File: src/rtl/dot_product_pkg.sv
// Shared constants and types for the dot_product_8_8x8 datapath and its feeder.
//   N : bits per element
//   M : elements per word (word width is M*N)
//   A : B memory address width (longest vector is 2**A-1 words)
//   S : accumulator width of the downstream dot-product stage
//   feed_state_t : feeder sequencer states
package dot_product_pkg;

  localparam int N = 8;
  localparam int M = 8;
  localparam int A = 10;
  localparam int S = 48;

  typedef enum logic [1:0] {
    IDLE   = 2'd0,
    LOAD_B = 2'd1,
    STREAM = 2'd2,
    DRAIN  = 2'd3
  } feed_state_t;

endpackage

File: src/rtl/dot_product_8_8x8_feeder_addr_counter.sv
// dp_feed_addr_counter: A-bit word index for the feeder.
// Loads a start value, increments on each accepted word and wraps to zero after
// the word at limit-1, so one counter serves both the B load and the A stream.
// Ports:
//   clk, rst        clock, asynchronous active-high reset
//   load, load_val  force idx to load_val (takes priority over inc)
//   inc             advance idx by one word
//   limit           vector length in words
//   idx             current word index
//   is_first        idx is the first word of a vector
//   is_last         idx is the last word of a vector
module dp_feed_addr_counter #(
  parameter int A = dot_product_pkg::A
) (
  input  logic         clk,
  input  logic         rst,
  input  logic         load,
  input  logic [A-1:0] load_val,
  input  logic         inc,
  input  logic [A-1:0] limit,
  output logic [A-1:0] idx,
  output logic         is_first,
  output logic         is_last
);

  assign is_first = (idx == '0);
  // Unsigned compare; limit is never 0 while the counter is in use.
  assign is_last  = (idx == limit - A'(1));

  always_ff @(posedge clk or posedge rst) begin
    if (rst) begin
      idx <= '0;
    end else if (load) begin
      idx <= load_val;
    end else if (inc) begin
      idx <= is_last ? '0 : idx + A'(1);
    end
  end

endmodule

File: src/rtl/dot_product_8_8x8_feeder.sv
// dot_product_8_8x8_feeder: upstream sequencer for dot_product_8_8x8.
// Loads i_len B words into the dot-product B memory, then streams A words with the
// matching B read address and first/last framing. i_reload lets the current A
// vector finish before a new B vector is loaded.
// Ports:
//   i_clk, i_reset           clock, asynchronous active-high reset
//   i_start, i_reload, i_len control pulses and vector length
//   i_b_data/valid, o_b_ready B load stream
//   i_a_data/valid, o_a_ready A stream
//   o_a, o_b, o_b_addr, o_wren, o_first, o_last  registered dot-product controls
//   o_busy       sequencer not idle
//   o_cfg_err    one-cycle pulse on a zero-length start/reload
//   o_vec_count  completed A vectors since reset
module dot_product_8_8x8_feeder
  import dot_product_pkg::*;
(
  input  logic           i_clk,
  input  logic           i_reset,
  input  logic           i_start,
  input  logic           i_reload,
  input  logic [A-1:0]   i_len,
  input  logic [M*N-1:0] i_b_data,
  input  logic           i_b_valid,
  output logic           o_b_ready,
  input  logic [M*N-1:0] i_a_data,
  input  logic           i_a_valid,
  output logic           o_a_ready,
  output logic [M*N-1:0] o_a,
  output logic [M*N-1:0] o_b,
  output logic [A-1:0]   o_b_addr,
  output logic           o_wren,
  output logic           o_first,
  output logic           o_last,
  output logic           o_busy,
  output logic           o_cfg_err,
  output logic [31:0]    o_vec_count
);

  feed_state_t  state, state_nx;
  logic [A-1:0] idx, len_q, len_pend, len_nx;
  logic         is_first, is_last;
  logic         cnt_load, len_load, pend_load, cfg_err_nx;
  logic         b_xfer, a_xfer;

  assign o_b_ready = (state == LOAD_B);
  assign o_a_ready = (state == STREAM) || (state == DRAIN);
  assign o_busy    = (state != IDLE);
  assign b_xfer    = i_b_valid && o_b_ready;
  assign a_xfer    = i_a_valid && o_a_ready;

  dp_feed_addr_counter #(.A(A)) u_addr (
    .clk      (i_clk),
    .rst      (i_reset),
    .load     (cnt_load),
    .load_val ('0),
    .inc      (b_xfer || a_xfer),
    .limit    (len_q),
    .idx      (idx),
    .is_first (is_first),
    .is_last  (is_last)
  );

  always_ff @(posedge i_clk or posedge i_reset) begin
    if (i_reset) begin
      state    <= IDLE;
      len_q    <= '0;
      len_pend <= '0;
    end else begin
      state <= state_nx;
      if (len_load)  len_q    <= len_nx;
      if (pend_load) len_pend <= i_len;
    end
  end

  always_comb begin
    state_nx   = state;
    cnt_load   = 1'b0;
    len_load   = 1'b0;
    len_nx     = len_q;
    pend_load  = 1'b0;
    cfg_err_nx = 1'b0;
    unique case (state)
      IDLE: begin
        if (i_start) begin
          if (i_len == '0) begin
            cfg_err_nx = 1'b1;
          end else begin
            state_nx = LOAD_B;
            cnt_load = 1'b1;
            len_load = 1'b1;
            len_nx   = i_len;
          end
        end
      end
      LOAD_B: begin
        if (b_xfer && is_last) state_nx = STREAM;
      end
      STREAM: begin
        if (i_reload) begin
          if (i_len == '0) begin
            cfg_err_nx = 1'b1;
          end else if ((a_xfer && is_last) || (!a_xfer && is_first)) begin
            // Vector boundary: either nothing in flight, or this word closes
            // the vector. Reload B directly with the new length.
            state_nx = LOAD_B;
            len_load = 1'b1;
            len_nx   = i_len;
          end else begin
            // Keep the old length until the drain finishes the current vector.
            state_nx  = DRAIN;
            pend_load = 1'b1;
          end
        end
      end
      DRAIN: begin
        if (a_xfer && is_last) begin
          state_nx = LOAD_B;
          len_load = 1'b1;
          len_nx   = len_pend;
        end
      end
      default: state_nx = IDLE;
    endcase
  end

  // ---- output register stage: one cycle after the accepted transfer ----
  always_ff @(posedge i_clk or posedge i_reset) begin
    if (i_reset) begin
      o_a         <= '0;
      o_b         <= '0;
      o_b_addr    <= '0;
      o_wren      <= 1'b0;
      o_first     <= 1'b0;
      o_last      <= 1'b0;
      o_cfg_err   <= 1'b0;
      o_vec_count <= '0;
    end else begin
      o_wren    <= b_xfer;
      o_cfg_err <= cfg_err_nx;
      if (b_xfer) begin
        o_b      <= i_b_data;
        o_b_addr <= idx;
      end else if (a_xfer) begin
        o_b_addr <= idx;
      end
      // A bubble presents a zero word so the accumulator is unaffected.
      if (a_xfer) begin
        o_a     <= i_a_data;
        o_first <= is_first;
        o_last  <= is_last;
      end else begin
        o_a     <= '0;
        o_first <= 1'b0;
        o_last  <= 1'b0;
      end
      o_vec_count <= o_vec_count + 32'(o_last);
    end
  end

endmodule

File: config.mk
export PLATFORM = asap7
export DESIGN_NAME = dot_product_8_8x8_feeder
export DESIGN_NICKNAME = d
export VERILOG_FILES = /design/src/rtl/dot_product_pkg.sv /design/src/rtl/dot_product_8_8x8_feeder_addr_counter.sv /design/src/rtl/dot_product_8_8x8_feeder.sv
export SDC_FILE = /design/constraint.sdc
export NUM_CORES = 1
export LEC_CHECK = 0
export BUFFER_PORTS_ARGS = -buffer_cell BUFx4_ASAP7_75t_R
export CAP_MARGIN = 10
export CORE_MARGIN = 1.5
export CORE_UTILIZATION = 49
export CORNER = TC
export CTS_BUF_LIST = BUFx8_ASAP7_75t_R
export DETAILED_ROUTE_END_ITERATION = 12
export PLACE_DENSITY = 0.9
export SLEW_MARGIN = 20
export SYNTH_ARGS = -nofsm -noshare
export SYNTH_HDL_FRONTEND = slang
export SYNTH_SLANG_ARGS = --single-unit
export TNS_END_PERCENT = 30
File: constraint.sdc
# times in ps, capacitances in fF
create_clock -name i_clk -period 610 [get_ports i_clk]
set_clock_uncertainty 10 [all_clocks]
set_input_delay 61 -clock i_clk [delete_from_list [all_inputs] [get_ports i_clk]]
set_output_delay 61 -clock i_clk [all_outputs]
set_load 5 [all_outputs]
File: asap7_excerpts/config.mk
# From asap7/config.mk (excerpt)
# The design's config.mk overrides what is set with ?=.
export DONT_USE_CELLS          = *x1p*_ASAP7* *xp*_ASAP7*
export DONT_USE_CELLS          += SDF* ICG*
export PLACE_DENSITY ?= 0.60
export MIN_ROUTING_LAYER       ?= M2
export MIN_CLK_ROUTING_LAYER   ?= M4
export MAX_ROUTING_LAYER       ?= M7
File: asap7_excerpts/tech.lef
# From asap7/lef/asap7_tech_1x_201209.lef (excerpt)
LAYER M2
  TYPE ROUTING ;
  DIRECTION HORIZONTAL ;
  WIDTH 0.018 ;
  PITCH 0.045 0.036 ;
END M2
LAYER M3
  TYPE ROUTING ;
  DIRECTION VERTICAL ;
  PITCH 0.036 ;
  WIDTH 0.018 ;
END M3
LAYER M4
  TYPE ROUTING ;
  DIRECTION HORIZONTAL ;
  PITCH 0.048 ;
  WIDTH 0.024 ;
END M4
LAYER M5
  TYPE ROUTING ;
  DIRECTION VERTICAL ;
  PITCH 0.048 ;
  WIDTH 0.024 ;
END M5
LAYER M6
  TYPE ROUTING ;
  DIRECTION HORIZONTAL ;
  PITCH 0.064 ;
  WIDTH 0.032 ;
END M6
LAYER M7
  TYPE ROUTING ;
  DIRECTION VERTICAL ;
  PITCH 0.064 ;
  WIDTH 0.032 ;
  TYPE ROUTING ;
  DIRECTION VERTICAL ;
END M7
# From asap7/lef/asap7sc7p5t_28_R_1x_220121a.lef (excerpt)
SITE asap7sc7p5t
  CLASS CORE ;
  SIZE 0.054 BY 0.270 ;
END asap7sc7p5t
File: asap7_excerpts/setRC.tcl
# From asap7/setRC.tcl (excerpt)
# Resistance in kohm and capacitance in fF, per um of wire. Final timing uses extracted values instead.
set_layer_rc -layer M2 -resistance 4.62311E-02 -capacitance 1.84542E-01
set_layer_rc -layer M3 -resistance 3.63251E-02 -capacitance 1.53955E-01
set_layer_rc -layer M4 -resistance 2.03083E-02 -capacitance 1.89434E-01
set_layer_rc -layer M5 -resistance 1.93005E-02 -capacitance 1.71593E-01
set_layer_rc -layer M6 -resistance 1.18619E-02 -capacitance 1.76146E-01
set_layer_rc -layer M7 -resistance 1.25311E-02 -capacitance 1.47030E-01
set_wire_rc -signal -resistance 3.23151E-02 -capacitance 1.73323E-01
set_wire_rc -clock -resistance 5.13971E-02 -capacitance 1.44549E-01
File: asap7_excerpts/cells.lib
/* An excerpt, not the whole library; the values are those that the flow read. It holds, for a
   selection of cell families, the type with the most total area after synthesis (run 1). It also
   covers part of the worst setup path after layout (run 1). Some of that path's arcs have their
   delay table, with only the index points near the path's slews and loads. Units and nominal
   conditions, the same in each file, are given once. Everything else is left out. */
/* asap7/lib/NLDM/asap7sc7p5t_INVBUF_RVT_TT_nldm_220122.lib.gz */
library (asap7sc7p5t_INVBUF_RVT_TT_nldm_211120) {
  delay_model : table_lookup;
  capacitive_load_unit (1,ff);
  leakage_power_unit : "1pW";
  time_unit : "1ps";
  voltage_unit : "1V";
  input_threshold_pct_fall : 50;
  input_threshold_pct_rise : 50;
  nom_temperature : 25;
  nom_voltage : 0.7;
  output_threshold_pct_fall : 50;
  output_threshold_pct_rise : 50;
  slew_lower_threshold_pct_fall : 10;
  slew_lower_threshold_pct_rise : 10;
  slew_upper_threshold_pct_fall : 90;
  slew_upper_threshold_pct_rise : 90;
  operating_conditions (PVT_0P7V_25C) {
    process : 1;
    temperature : 25;
    voltage : 0.7;
  }
  lu_table_template (delay_template_7x7_x1) {
    variable_1 : input_net_transition;
    variable_2 : total_output_net_capacitance;
  }
  cell (BUFx3_ASAP7_75t_R) {
    area : 0.08748;
    pin (Y) {
      direction : output;
      function : "A";
      timing () {
        related_pin : "A";
        timing_sense : positive_unate;
        timing_type : combinational;
        cell_rise (delay_template_7x7_x1) {
          index_1 ("10, 20, 40, 80");
          index_2 ("46.08, 92.16");
          values ( \
            "77.5072, 138.462", \
            "80.6707, 141.619", \
            "85.9752, 146.954", \
            "93.3083, 154.336" \
          );
        }
      }
    }
    pin (A) {
      direction : input;
      capacitance : 0.62959;
      rise_capacitance : 0.62959;
      fall_capacitance : 0.629566;
    }
  }
  cell (BUFx4_ASAP7_75t_R) {
    area : 0.10206;
    pin (Y) {
      direction : output;
      function : "A";
      timing () {
        related_pin : "A";
        timing_sense : positive_unate;
        timing_type : combinational;
        cell_rise (delay_template_7x7_x1) {
          index_1 ("80, 160, 320");
          index_2 ("2.88, 5.76");
          values ( \
            "45.6689, 49.6695", \
            "59.2667, 63.6185", \
            "76.7032, 81.6944" \
          );
        }
      }
    }
    pin (A) {
      direction : input;
      capacitance : 0.538751;
      rise_capacitance : 0.538751;
      fall_capacitance : 0.538594;
    }
  }
  cell (INVx1_ASAP7_75t_R) {
    area : 0.04374;
    leakage_power () {
      value : 51.1588;
    }
    pin (Y) {
      direction : output;
      function : "!A";
    }
    pin (A) {
      direction : input;
      capacitance : 0.619928;
      rise_capacitance : 0.619928;
      fall_capacitance : 0.619647;
    }
  }
  cell (INVx2_ASAP7_75t_R) {
    area : 0.05832;
    pin (Y) {
      direction : output;
      function : "!A";
      timing () {
        related_pin : "A";
        timing_sense : negative_unate;
        timing_type : combinational;
        cell_rise (delay_template_7x7_x1) {
          index_1 ("80, 160");
          index_2 ("1.44, 2.88");
          values ( \
            "20.0249, 27.2426", \
            "27.0267, 36.9854" \
          );
        }
      }
    }
    pin (A) {
      direction : input;
      capacitance : 1.19281;
      rise_capacitance : 1.19281;
      fall_capacitance : 1.19161;
    }
  }
}
/* asap7/lib/NLDM/asap7sc7p5t_OA_RVT_TT_nldm_211120.lib.gz */
library (asap7sc7p5t_OA_RVT_TT_nldm_211120) {
  cell (OA21x2_ASAP7_75t_R) {
    area : 0.10206;
    leakage_power () {
      value : 177.822;
    }
    pin (Y) {
      direction : output;
      function : "(A1 * B) + (A2 * B)";
    }
    pin (A1) {
      direction : input;
      capacitance : 0.554684;
      rise_capacitance : 0.547145;
      fall_capacitance : 0.554684;
    }
    pin (A2) {
      direction : input;
      capacitance : 0.584891;
      rise_capacitance : 0.583924;
      fall_capacitance : 0.584891;
    }
    pin (B) {
      direction : input;
      capacitance : 0.572654;
      rise_capacitance : 0.572654;
      fall_capacitance : 0.565111;
    }
  }
}
/* asap7/lib/NLDM/asap7sc7p5t_SEQ_RVT_TT_nldm_220123.lib */
library (asap7sc7p5t_SEQ_RVT_TT_nldm_220123) {
  lu_table_template (delay_template_7x7) {
    variable_1 : input_net_transition;
    variable_2 : total_output_net_capacitance;
  }
  cell (DFFASRHQNx1_ASAP7_75t_R) {
    area : 0.37908;
    leakage_power () {
      value : 288.555;
    }
    pin (QN) {
      direction : output;
      function : "IQN";
      timing () {
        related_pin : "CLK";
        timing_sense : non_unate;
        timing_type : rising_edge;
        cell_fall (delay_template_7x7) {
          index_1 ("5, 10, 20");
          index_2 ("5.76, 11.52, 23.04");
          values ( \
            "80.6453, 102.26, 141.037", \
            "82.3745, 103.994, 142.767", \
            "85.7377, 107.359, 146.133" \
          );
        }
      }
    }
    pin (CLK) {
      direction : input;
      capacitance : 0.462899;
      rise_capacitance : 0.462899;
      fall_capacitance : 0.461096;
    }
    pin (D) {
      direction : input;
      capacitance : 0.561679;
      rise_capacitance : 0.561679;
      fall_capacitance : 0.558755;
    }
    pin (RESETN) {
      direction : input;
      capacitance : 0.73979;
      rise_capacitance : 0.73979;
      fall_capacitance : 0.737324;
    }
    pin (SETN) {
      direction : input;
      capacitance : 1.07945;
      rise_capacitance : 1.07724;
      fall_capacitance : 1.07945;
    }
    ff (IQN,IQNN) {
      clear : "!SETN";
      clocked_on : "CLK";
      next_state : "!D";
      preset : "!RESETN";
    }
  }
}
/* asap7/lib/NLDM/asap7sc7p5t_SIMPLE_RVT_TT_nldm_211120.lib.gz */
library (asap7sc7p5t_SIMPLE_RVT_TT_nldm_211120) {
  cell (AND3x1_ASAP7_75t_R) {
    area : 0.08748;
    leakage_power () {
      value : 100.76;
    }
    pin (Y) {
      direction : output;
      function : "(A * B * C)";
    }
    pin (A) {
      direction : input;
      capacitance : 0.589755;
      rise_capacitance : 0.589102;
      fall_capacitance : 0.589755;
    }
    pin (B) {
      direction : input;
      capacitance : 0.553015;
      rise_capacitance : 0.553015;
      fall_capacitance : 0.541101;
    }
    pin (C) {
      direction : input;
      capacitance : 0.55229;
      rise_capacitance : 0.55229;
      fall_capacitance : 0.539277;
    }
  }
  cell (OR2x2_ASAP7_75t_R) {
    area : 0.08748;
    leakage_power () {
      value : 150.186;
    }
    pin (Y) {
      direction : output;
      function : "(A) + (B)";
    }
    pin (A) {
      direction : input;
      capacitance : 0.506717;
      rise_capacitance : 0.495458;
      fall_capacitance : 0.506717;
    }
    pin (B) {
      direction : input;
      capacitance : 0.520764;
      rise_capacitance : 0.520764;
      fall_capacitance : 0.519559;
    }
  }
}
---- Cells and area after synthesis (run 1), for the excerpt's cell types ----
instances and area
  cell type                      count  area of all instances (sq um)
  DFFASRHQNx1                    206    78.090
  OA21x2                         101    10.308
  INVx1                          199    8.704
  OR2x2                          73     6.386
  AND3x1                         72     6.299
  BUFx3                          1      0.087
  types not in the excerpt (22)  248    25.559
  all cells                      900    135.434

---- Cell delays on the worst setup path of the routed design (run 1) ----
Extracted parasitics: loads include the wires, and delays are computed at the effective capacitance, not at the whole load.
start of the path
  kind .................................... reg-to-output
  launch clock arrival .................... 80.2 ps
arc by arc
  cell type    timing arc  edge in and out  wire delay to the input (ps)  input slew (ps)  load (fF)  arc delay (ps)  output arrival (ps)
  DFFASRHQNx1  CLK -> QN   rise -> fall     0.0                           16.0             9.10       96.0            176.2
  INVx2        A -> Y      fall -> rise     1.2                           82.5             2.51       25.6            203.0
  BUFx3        A -> Y      rise -> rise     0.1                           30.3             48.02      69.2            272.4
  BUFx4        A -> Y      rise -> rise     34.3                          190.3            5.35       66.1            372.8
end of the path
  data arrival time ....................... 373.6 ps
  required time ........................... 539.0 ps
  slack ................................... 165.4 ps

==> results.txt, run 1 <==
Synth Warn #: 1
CTS tree: done
CP Capture Type: primary output
via count: 10170
kind of critical path: reg2out
I/O pins: 321
Worst path top cell family by delay: buffers and inverters
initial core utilization: 49.6%
worst hold margin: 4.74 ps
CTS Root Cell: BUFx8
Cell Area, Synth: 135 µm²
register area share after synthesis: 57.7%
worst hold-check path type: in2async
Leak: 0.148 µW
share of cells above drive strength 1: 45.1%
Async SR Flop Fraction: 100%
RSZ-0062 raised after global routing: no
DR iter-0 viols: 289
M2 wire length: 948 µm
Largest stage delay, worst path: 96 ps
Final GP Congestion: 0.537
CP Max Fanout: 66
P&R area growth vs syn: 39.7%
Setup-failing EPs final: 0
setup tns final: 0 ps
status: finished, final reports clean
Final nets: 1620
post-CTS resize count: 0
ranking of synthesized cells by area: DFFASRHQNx1 58%, OA21x2 7.6%, INVx1 6.4%
endpoints failing hold: 0
Post-CTS Setup Repair Bufs: 0
Max-slew headroom: 37.6%
non-filler cells, final: 1613
max cap viols: 0
Total GRT Usage: 9.88%
Longest Clk Path Bufs: 3
die area: 385 µm²
largest net degree at the start of global routing: 127
Post-Place Cells: 1504
pwr dens: 9080 nW/µm²
htree depth: 1
clock-pin slew on the worst setup and hold paths: 17 ps
Via density: 6.31
Clock Sinks: 206
reg-to-reg critical path startpoint: o_vec_count[0]$_DFF_PP0_
later-pin clock latency in the skew report: 81 ps
Slew @ Worst Pin: 200 ps
num rows: 61
VDD IR-drop max: 5.54 mV
Startpoint Class: flop
WL M4: 364 µm
Fmax: 2.25 GHz
Syn Inst Count: 900
placed inst area: 178 µm²
area share of the largest cell type after synthesis: 57.7%
Pins Over Slew Limit: 0
final design area excluding fillers: 189 µm²
drt first pass iters: 3
drc violations: 0
Critical Path AT: 374 ps
Crit path required time: 539 ps
routed length per instance: 2.02 µm
CP max stage cell: DFFASRHQNx1
Inserted Diodes: 0
Tot Pwr: 1720 µW
Yosys cell types: 28
number of synthesized register bits: 206
cell taking the most area after synthesis: DFFASRHQNx1
vias in the first global route: 9745
period utilisation layout: 72.9%
Mean Syn Cell Area: 0.150 µm²
HPWL Detailed: 2420 µm
PortBufs: 320
number of buffers created by CTS: 25
crit-path cells: INVx2, BUFx3, BUFx4
M3 WL: 1630 µm
Core ar.: 273 µm²
ANT nets after route: 0
crit path from: state[1]$_DFFE_PP0P_
first-pass GRT wire length: 4970 µm
WL final: 3260 µm
buffer and inverter count on the worst path: 3
min Tclk post-route: 445 ps
Die X: 19.6 µm
Synth Flop Type: DFFASRHQNx1
GR Overflow Total: 0
Die H: 19.6 µm
==> registers in the layout (all words and copies together) (netlist names) <==
signal / count
o_cfg_err: 1
len_q: 10
len_pend: 10
o_b: 64
o_first: 1
o_a: 64
o_wren: 1
u_addr.idx: 10
o_last: 1
o_b_addr: 10
o_vec_count: 32
state: 2
==> worst min-delay path, cell delays in order <==
cell	delay, ps
BUFx2	15
BUFx4	26
INVx5	26
==> final timing paths <==
kind / to / slack (ps) / cells past startpoint
min in group i_clk: o_a[17]$_DFF_PP0_ / 11 / 3
worst max-delay path: o_a_ready / 165 / 3
worst min register to register: o_vec_count[31]$_DFF_PP0_ / 48 / 1
worst min-delay path: o_vec_count[10]$_DFF_PP0_ / 5 / 3
max in group asynchronous: o_b[12]$_DFFE_PP0P_ / 458 / 4
worst max register to register: o_vec_count[28]$_DFF_PP0_ / 185 / 7
==> kinds of logic after synthesis <==
kind of cell / share of synthesized area [%]
AND/OR/NAND/NOR: 17.2
buffers and inverters: 8.97
flip-flops: 57.7
AO/OA/AOI/OAI: 11.3
XOR/XNOR: 4.87
other: 0.0323
==> layer usage <==
| layer | vias up | track usage [%] | share of wire (%) |
|---|---|---|---|
| M2 | 5368 | 19.5 | 29 |
| M7 | - | 0 | 0 |
| M6 | 0 | 0 | 0 |
| M5 | 2 | 5.27 | 9.8 |
| M4 | 291 | 2.69 | 11 |
| M3 | 789 | 21.1 | 50 |
| M1 | 3720 | - | - |
==> through the flow <==
| stage | util, % | setup slack (ps) |
|---|---|---|
| final | 69.3 | 165 |
| after global routing | 69.3 | 157 |
| after CTS | 69.0 | 178 |
| after detailed placement | 65.1 | 183 |
| after global placement | 65.1 | 187 |
| after floorplan | - | 206 |
==> Yosys cell counts, types with 3 or more instances <==
master	n
XNOR2x2	30
AOI21x1	6
OR2x2	73
AND2x2	23
AND3x1	72
OA211x2	3
OA21x2	101
NOR2x1	18
AO21x1	21
XOR2x2	10
NOR3x1	3
OAI21x1	14
NAND2x1	12
AND4x1	6
INVx1	199
OR3x1	36
DFFASRHQNx1	206
BUFx2	46
OR4x1	9
==> repair_timing <==
item                                    CTS  global route
hold buffers                             64             1
hold endpoints to repair                 64            36
endpoints found under the setup margin    0             0
==> power breakdown <==
part / switching (µW) / internal [µW]
sequential: 70.2 / 508
clock: 139 / 175
combinational: 428 / 397
total: 638 / 1080
==> layout by cell type, fill, tap and decap left out, types with 5 or more instances in the layout <==
master / Yosys / routed
BUFx2: 46 / 65
INVx2: 0 / 5
XNOR2x2: 30 / 30
OA21x2: 101 / 101
OR4x1: 9 / 9
AND4x1: 6 / 6
AND2x2: 23 / 23
TIEHIx1: 1 / 206
AO21x1: 21 / 21
BUFx8: 0 / 31
OAI21x1: 14 / 14
AND3x1: 72 / 72
XOR2x2: 10 / 10
NAND2x1: 12 / 12
OR3x1: 36 / 36
OR2x2: 73 / 73
NOR2x1: 18 / 18
DFFASRHQNx1: 206 / 206
BUFx4: 0 / 320
INVx1: 199 / 202
AOI21x1: 6 / 6
==> area by class of cell <==
class / count / area (µm²)
Tie cell: 206 / 9.01
Inverter: 199 / 8.79
Sequential cell: 206 / 78.1
Clock inverter: 11 / 0.598
Clock buffer: 31 / 5.42
Tap cell: 122 / 3.56
Multi-Input combinational cell: 447 / 45.2
Timing Repair Buffer: 391 / 38.6
Fill cell: 1232 / 83.8
Power figures use the tool's default switching activity.
==> run 2: changes to the inputs <==
ABC_AREA = 1   (was unset)
CORE_UTILIZATION = 55   (was 49)
PLACE_DENSITY = 0.94   (was 0.9)
clock period = 410 ps   (was 610 ps; I/O delays follow)
==> run 2 against run 1 <==
Clock-buffer cell count is 2 higher. Clock power up 56%. Critical path depth up 9. Utilization increased by 13 points. Combinational power up 87%. Register-to-register slack got worse by 170 ps. Via count increased by 24%.
==> results.txt, run 2 <==
status: finished, final reports clean
CP max stage cell: DFFASRHQNx1
dpl ws: 28.1 ps (-155 ps)
Async SR Flop Fraction: 100% (unchanged)
GR Overflow Total: 0 (unchanged)
Post-Place Cells: 1623 (+7.9%)
Mean Syn Cell Area: 0.145 µm² (-4.0%)
buffer and inverter count on the worst path: 1 (-2)
Crit path top cell by count: NOR2x1
Via density: 6.69 (+6.2%)
most common cell in the synthesized netlist: INVx1
Setup WS post-layout: 11.5 ps (-154 ps)
Total GRT Usage: 14.2% (+4.3 points)
share of cells above drive strength 1: 39.5% (-5.6 points)
kind of critical path: reg2reg
Compound-Gate Fraction of Synth Area: 9.81% (-1.5 points)
Leak: 0.160 µW (+8.2%)
Final Core Density: 82.0% (+13 points)
CP Capture Type: flop
largest family of logic cells by synthesized area: simple AND/OR/NAND/NOR gates
drt first pass iters: 4 (+1)
fraction of the mapped netlist area in simple logic gates: 21.7% (+4.4 points)
via count: 12646 (+24%)
first-pass GRT wire length: 6720 µm (+35%)
vias in the first global route: 11850 (+22%)
largest net degree at the start of global routing: 92 (-28%)
Yosys cell types: 36 (+29%)
routed length per instance: 2.43 µm (+20%)
Core ar.: 259 µm² (-5.2%)
Largest stage delay, worst path: 69 ps (-27 ps)
later-pin clock latency in the skew report: 82 ps (about the same)
pwr dens: 13400 nW/µm² (+48%)
worst hold start: i_a_data[59]
Crit path required time: 461 ps (-78 ps)
PortBufs: 320 (unchanged)
P&R area growth vs syn: 45.9%
Longest Clk Path Bufs: 3 (unchanged)
reg-to-reg critical path startpoint: o_last$_DFF_PP0_
Top Metal Used: M5
Worst Reg-to-Reg Cells: 12 (+5)
min Tclk post-route: 399 ps
placed inst area: 189 µm² (+6.4%)
initial core utilization: 56.2% (+6.6 points)
endpoints failing hold: 0 (unchanged)
Endpoint, Worst Hold: o_a[59]$_DFF_PP0_
final design area excluding fillers: 212 µm² (+12%)
num rows: 59 (-3.3%)
CTS Root Cell: BUFx8
clock-pin slew on the worst setup and hold paths: 19 ps (about the same)
CTS tree: done
DR iter-0 viols: 350 (+21%)
drc violations: 0 (unchanged)
M3 WL: 2360 µm (+45%)
number of synthesized register bits: 206 (unchanged)
max cap viols: 0 (unchanged)
htree depth: 1 (unchanged)
M2 wire length: 1260 µm (+33%)
Fmax: 2.51 GHz
fillers: 889 (-28%)
worst hold-check path type: in2reg
RSZ-0062 raised after global routing: no
CP Max Fanout: 4 (-94%)
Pins Over Slew Limit: 0 (unchanged)
Slew @ Worst Pin: 175 ps (-24.8 ps)
most frequent cells in the layout: 320 x BUFx4, 239 x INVx1, 220 x BUFx2
R2R Setup Slk: 11 ps (-173 ps)
Synth Warn #: 1 (unchanged)
Inserted Diodes: 0 (unchanged)
crit-path cells: NOR2x1, AND3x2, INVx1, NOR2x1, AND3x2, NAND3x1, NOR2x2, NAND2x2, NOR2x1, NAND2x1, NOR2x1, XOR2x2
Commonest cells post-synth: 235 x INVx1, 206 x DFFASRHQNx1, 140 x AND3x1
I/O pins: 321 (unchanged)
Die X: 19.3 µm (-1.8%)
largest registers: o_a (64), o_b (64), o_vec_count (32)
cell taking the most area after synthesis: DFFASRHQNx1
ANT nets after route: 0 (unchanged)
Final GP Congestion: 0.581 (+8.3%)
Syn Inst Count: 1007 (+12%)
ranking of synthesized cells by area: DFFASRHQNx1 54%, AND3x1 8.4%, INVx1 7.1%
XOR/XNOR share of the synthesized area: 4.76% (-0.11 points)
RR Endpoint: o_vec_count[29]$_DFF_PP0_
Final nets: 1900 (+17%)
Worst path top cell family by delay: simple AND/OR/NAND/NOR gates
Critical Path AT: 450 ps (+76 ps)
area share of the largest cell type after synthesis: 53.7% (-4.0 points)
Clock Sinks: 206 (unchanged)
WL M4: 663 µm (+82%)
Setup-failing EPs final: 0 (unchanged)
period utilisation layout: 97.2%
Cell Area, Synth: 146 µm² (+7.5%)
Die H: 19.3 µm (-1.8%)
HPWL Detailed: 2740 µm (+14%)
WL final: 4590 µm (+41%)
VDD IR-drop max: 7.73 mV (+39%)
adder-cell share of the synthesized area: 0% (unchanged)
Max-slew headroom: 45.3% (+7.7 points)
die area: 371 µm² (-3.6%)
non-filler cells, final: 1889 (+17%)
Synth Flop Type: DFFASRHQNx1
most common cell after layout, fill and taps aside: BUFx4
number of buffers created by CTS: 25 (unchanged)
register area share after synthesis: 53.7% (-4.0 points)
setup tns final: 0 ps (unchanged)
Hold Path Depth: 4
Startpoint Class: flop
-- run 2: cell count changes in the layout (fill, tap and decap cells not counted), sizes merged, moves of 45 or more --
cell / delta
AO21: +75
OR2: -73
NOR2: +45
OA21: -95
AND3: +70
BUF: +178
-- run 2: how the worst max path moves through the flow --
stage                               startpoint                   endpoint  slack, ps  cells past startpoint
final                         o_last$_DFF_PP0_  o_vec_count[29]$_DFF_PP0_         11                     12
after global routing          o_last$_DFF_PP0_  o_vec_count[29]$_DFF_PP0_          3                     12
after CTS                     o_last$_DFF_PP0_  o_vec_count[31]$_DFF_PP0_         23                     10
after detailed placement  len_q[1]$_DFFE_PP0P_       len_q[0]$_DFFE_PP0P_         28                     13
after global placement    len_q[2]$_DFFE_PP0P_       len_q[7]$_DFFE_PP0P_         35                     12
after floorplan           len_q[1]$_DFFE_PP0P_       len_q[7]$_DFFE_PP0P_         26                     12
-- run 2: tightest hold or removal path, stage by stage --
cell and delay (ps):
BUFx2 15, BUFx4 24, BUFx2 18, AND3x1 15
-- run 2: cells by family (layout without fill, tap and decap cells) --
family                    after synthesis  count (layout)
DFF                                   206             206
xor gates and xnor gates               43              43
buffers and inverters                 293             852
and+or+nand+nor                       319             319
other                                   1             206
AOI/OAI and AO/OA                     145             145
-- run 2: timing repair --
action / in CTS / in global routing
gates resized for setup: 2 / 0
setup buffers: 1 / 1
cloned: 0 / 0
endpoints found under the setup margin: 1 / 1
endpoints found under the hold margin: 176 / 13
hold buffers: 217 / 3
-- run 2: power breakdown --
part	internal [µW]	total (µW)	switching (µW)
Clock	275	491	216
Sequential	720	818	98.0
Combinational	635	1540	907
Total	1630	2850	1220
-- run 2: layout make-up --
class                   count  area [µm²]  area share [%]
clock buffers              33        5.77            2.72
clock inverters             9       0.437           0.206
inverters                 243        10.9            5.13
multi-input cells         507        52.7            24.8
flip-flops and latches    206        78.1            36.8
well taps                 118        3.44            1.62
tie cells                 206        9.01            4.24
repair buffers            567        52.0            24.5
-- run 2: through the flow --
step | hold slack (ps) | total power [µW]
finish | 4.89 | 2850
floorplan | 34.0 | 1910
detailed placement | 59.3 | 2290
global placement | 59.1 | 2270
CTS | 0.608 | 2810
global route | 1.64 | 2930
-- run 2: per-layer routing --
layer / track usage [%] / up-vias
M1: - / 4385
M2: 28.7 / 6658
M3: 31.1 / 1339
M4: 4.76 / 264
M5: 4.99 / 0
M6: 0 / 0
M7: 0 / -
==> run 3: changes to the inputs <==
CORE_MARGIN = 1   (was 1.5)
SETUP_SLACK_MARGIN = 15.0   (was unset)
SKIP_CTS_REPAIR_TIMING = 1   (was unset)
==> run 3 against run 2 <==
Combinational power about the same. Routed wire length fell by 9.3%. Non-clock buffer count decreased by 4. Worst hold slack got worse by 1.8 ps. Fmax increased by 1.8%. Via count shrank 2.9%. Highest routed layer unchanged. Global-route usage decreased by 2.3 points. Utilization decreased by 0.071 points. First-iteration DRC count is 1.1% higher. Register-to-register slack improved by 7 ps. Clock-buffer cell count fell by 5. Final cell count shrank 0.16%.
==> results.txt, run 3 (synthesis gave the netlist of run 2 again) <==
status: finished, final reports clean
Largest stage delay, worst path: 75 ps (+7 ps)
I/O pins: 321 (unchanged)
P&R area growth vs syn: 45.3%
Die H: 18.3 µm (-5.2%)
Critical Path AT: 443 ps (-7 ps)
M2 wire length: 1120 µm (-11%)
Worst Reg-to-Reg Cells: 13 (+1)
drc violations: 0 (unchanged)
die area: 334 µm² (-10%)
M3 WL: 2250 µm (-4.8%)
routed length per instance: 2.21 µm (-9.2%)
Leak: 0.158 µW (-1.1%)
crit-path cells: NAND2x2, BUFx6f, XOR2x1, XOR2x2, NOR2x1, NAND2x1, INVx1, NAND3x1, NOR3x1, OAI21x1, BUFx6f, OAI21x1, NAND2x2
setup tns final: 0 ps (unchanged)
Slew @ Worst Pin: 246 ps (+71.0 ps)
later-pin clock latency in the skew report: 81 ps (about the same)
CTS tree: done
vias in the first global route: 10202 (-14%)
Max-slew headroom: 23.1% (-22 points)
max cap viols: 0 (unchanged)
WL M4: 538 µm (-19%)
share of cells above drive strength 1: 39.4% (-0.10 points)
Via density: 6.51 (-2.8%)
period utilisation layout: 95.5% (-1.7 points)
via count: 12273 (-2.9%)
num rows: 59 (unchanged)
Fmax: 2.55 GHz (+1.8%)
number of buffers created by CTS: 25 (unchanged)
DR iter-0 viols: 354 (+1.1%)
worst hold-check path type: in2async
most frequent cells in the layout: 320 x BUFx4, 241 x INVx1, 217 x BUFx2
Inserted Diodes: 0 (unchanged)
endpoints failing hold: 0 (unchanged)
htree depth: 1 (unchanged)
Startpoint Class: flop
CP max stage cell: DFFASRHQNx1
pwr dens: 13400 nW/µm² (-0.32%)
min Tclk post-route: 391 ps (-7.07 ps)
CP Capture Type: flop
final design area excluding fillers: 211 µm² (-0.42%)
Pins Over Slew Limit: 0 (unchanged)
Final GP Congestion: 0.615 (+5.9%)
Die X: 18.3 µm (-5.2%)
VDD IR-drop max: 8.92 mV (+15%)
Total GRT Usage: 11.9% (-2.3 points)
Clock Sinks: 206 (unchanged)
Setup-failing EPs final: 0 (unchanged)
Longest Clk Path Bufs: 3 (unchanged)
CTS Root Cell: BUFx8
ANT nets after route: 0 (unchanged)
Crit path required time: 462 ps (about the same)
HPWL Detailed: 2560 µm (-6.7%)
most common cell after layout, fill and taps aside: BUFx4
RSZ-0062 raised after global routing: no
PortBufs: 320 (unchanged)
largest net degree at the start of global routing: 77 (-16%)
Final nets: 1896 (-0.21%)
kind of critical path: reg2reg
first-pass GRT wire length: 5260 µm (-22%)
initial core utilization: 56.4% (+0.19 points)
drt first pass iters: 4 (unchanged)
CP Max Fanout: 11 (+7)
Core ar.: 258 µm² (-0.33%)
GR Overflow Total: 0 (unchanged)
clock-pin slew on the worst setup and hold paths: 16 ps (-2 ps)
largest registers: o_a (64), o_b (64), o_vec_count (32)
placed inst area: 189 µm² (-0.26%)
WL final: 4160 µm (-9.3%)
## run 3: final cells by class
cell class              instances  area, µm²
tie cells                     206       9.01
repair buffers                563       51.3
inverters                     243       10.9
fillers                       910       46.6
well taps                     118       3.44
clock inverters                15      0.846
clock buffers                  28       4.90
flip-flops and latches        206       78.1
multi-input cells             507       53.0
## run 3: worst paths after layout
| check | slack (ps) | end | startpoint |
|---|---|---|---|
| setup reg to reg | 19 | len_q[3]$_DFFE_PP0P_ | len_q[1]$_DFFE_PP0P_ |
| min in group i_clk | 6 | o_b[32]$_DFFE_PP0P_ | i_b_data[32] |
| setup / recovery | 19 | len_q[3]$_DFFE_PP0P_ | len_q[1]$_DFFE_PP0P_ |
| hold reg to reg | 59 | o_b[9]$_DFFE_PP0P_ | o_b[9]$_DFFE_PP0P_ |
| hold / removal | 3 | o_a[14]$_DFF_PP0_ | i_reset |
| max in group asynchronous | 250 | o_a[1]$_DFF_PP0_ | i_reset |
## run 3: per-stage QoR
step | total power [µW] | hold slack [ps] | setup slack (ps) | utilization [%] | instances
3_3_place_gp | 2260 | 59.0 | 33.2 | 73.1 | 1616
4_1_cts | 2740 | -29.4 | 14.2 | 75.3 | 1659
6_report | 2830 | 3.07 | 18.5 | 81.9 | 1886
3_5_place_dp | 2290 | 59.3 | 21.2 | 73.1 | 1616
2_1_floorplan | 1910 | 34.0 | 26.4 | - | 1212
5_1_grt | 2910 | 1.12 | 9.60 | 81.9 | 1886
## run 3: worst max-delay path: cells and delay by family, from the launching register on
kind,cells,cell delay [ps]
compound gates,2,34
buf+inv,3,65
simple gates,6,117
flops,1,75
xor+xnor,2,65
## run 3: power by group
group	internal [µW]	switching (µW)	total [µW]
logic	650	909	1560
registers	720	93.7	814
clock network	240	217	457
## run 3: routing by layer
metal	track usage, %	part of all wire, %	vias to the layer above
M2	24.2	27	6500
M7	0	0	-
M1	-	-	4376
M3	25.1	54	1140
M6	0	0	0
M4	4.21	13	257
M5	5.21	6.1	0
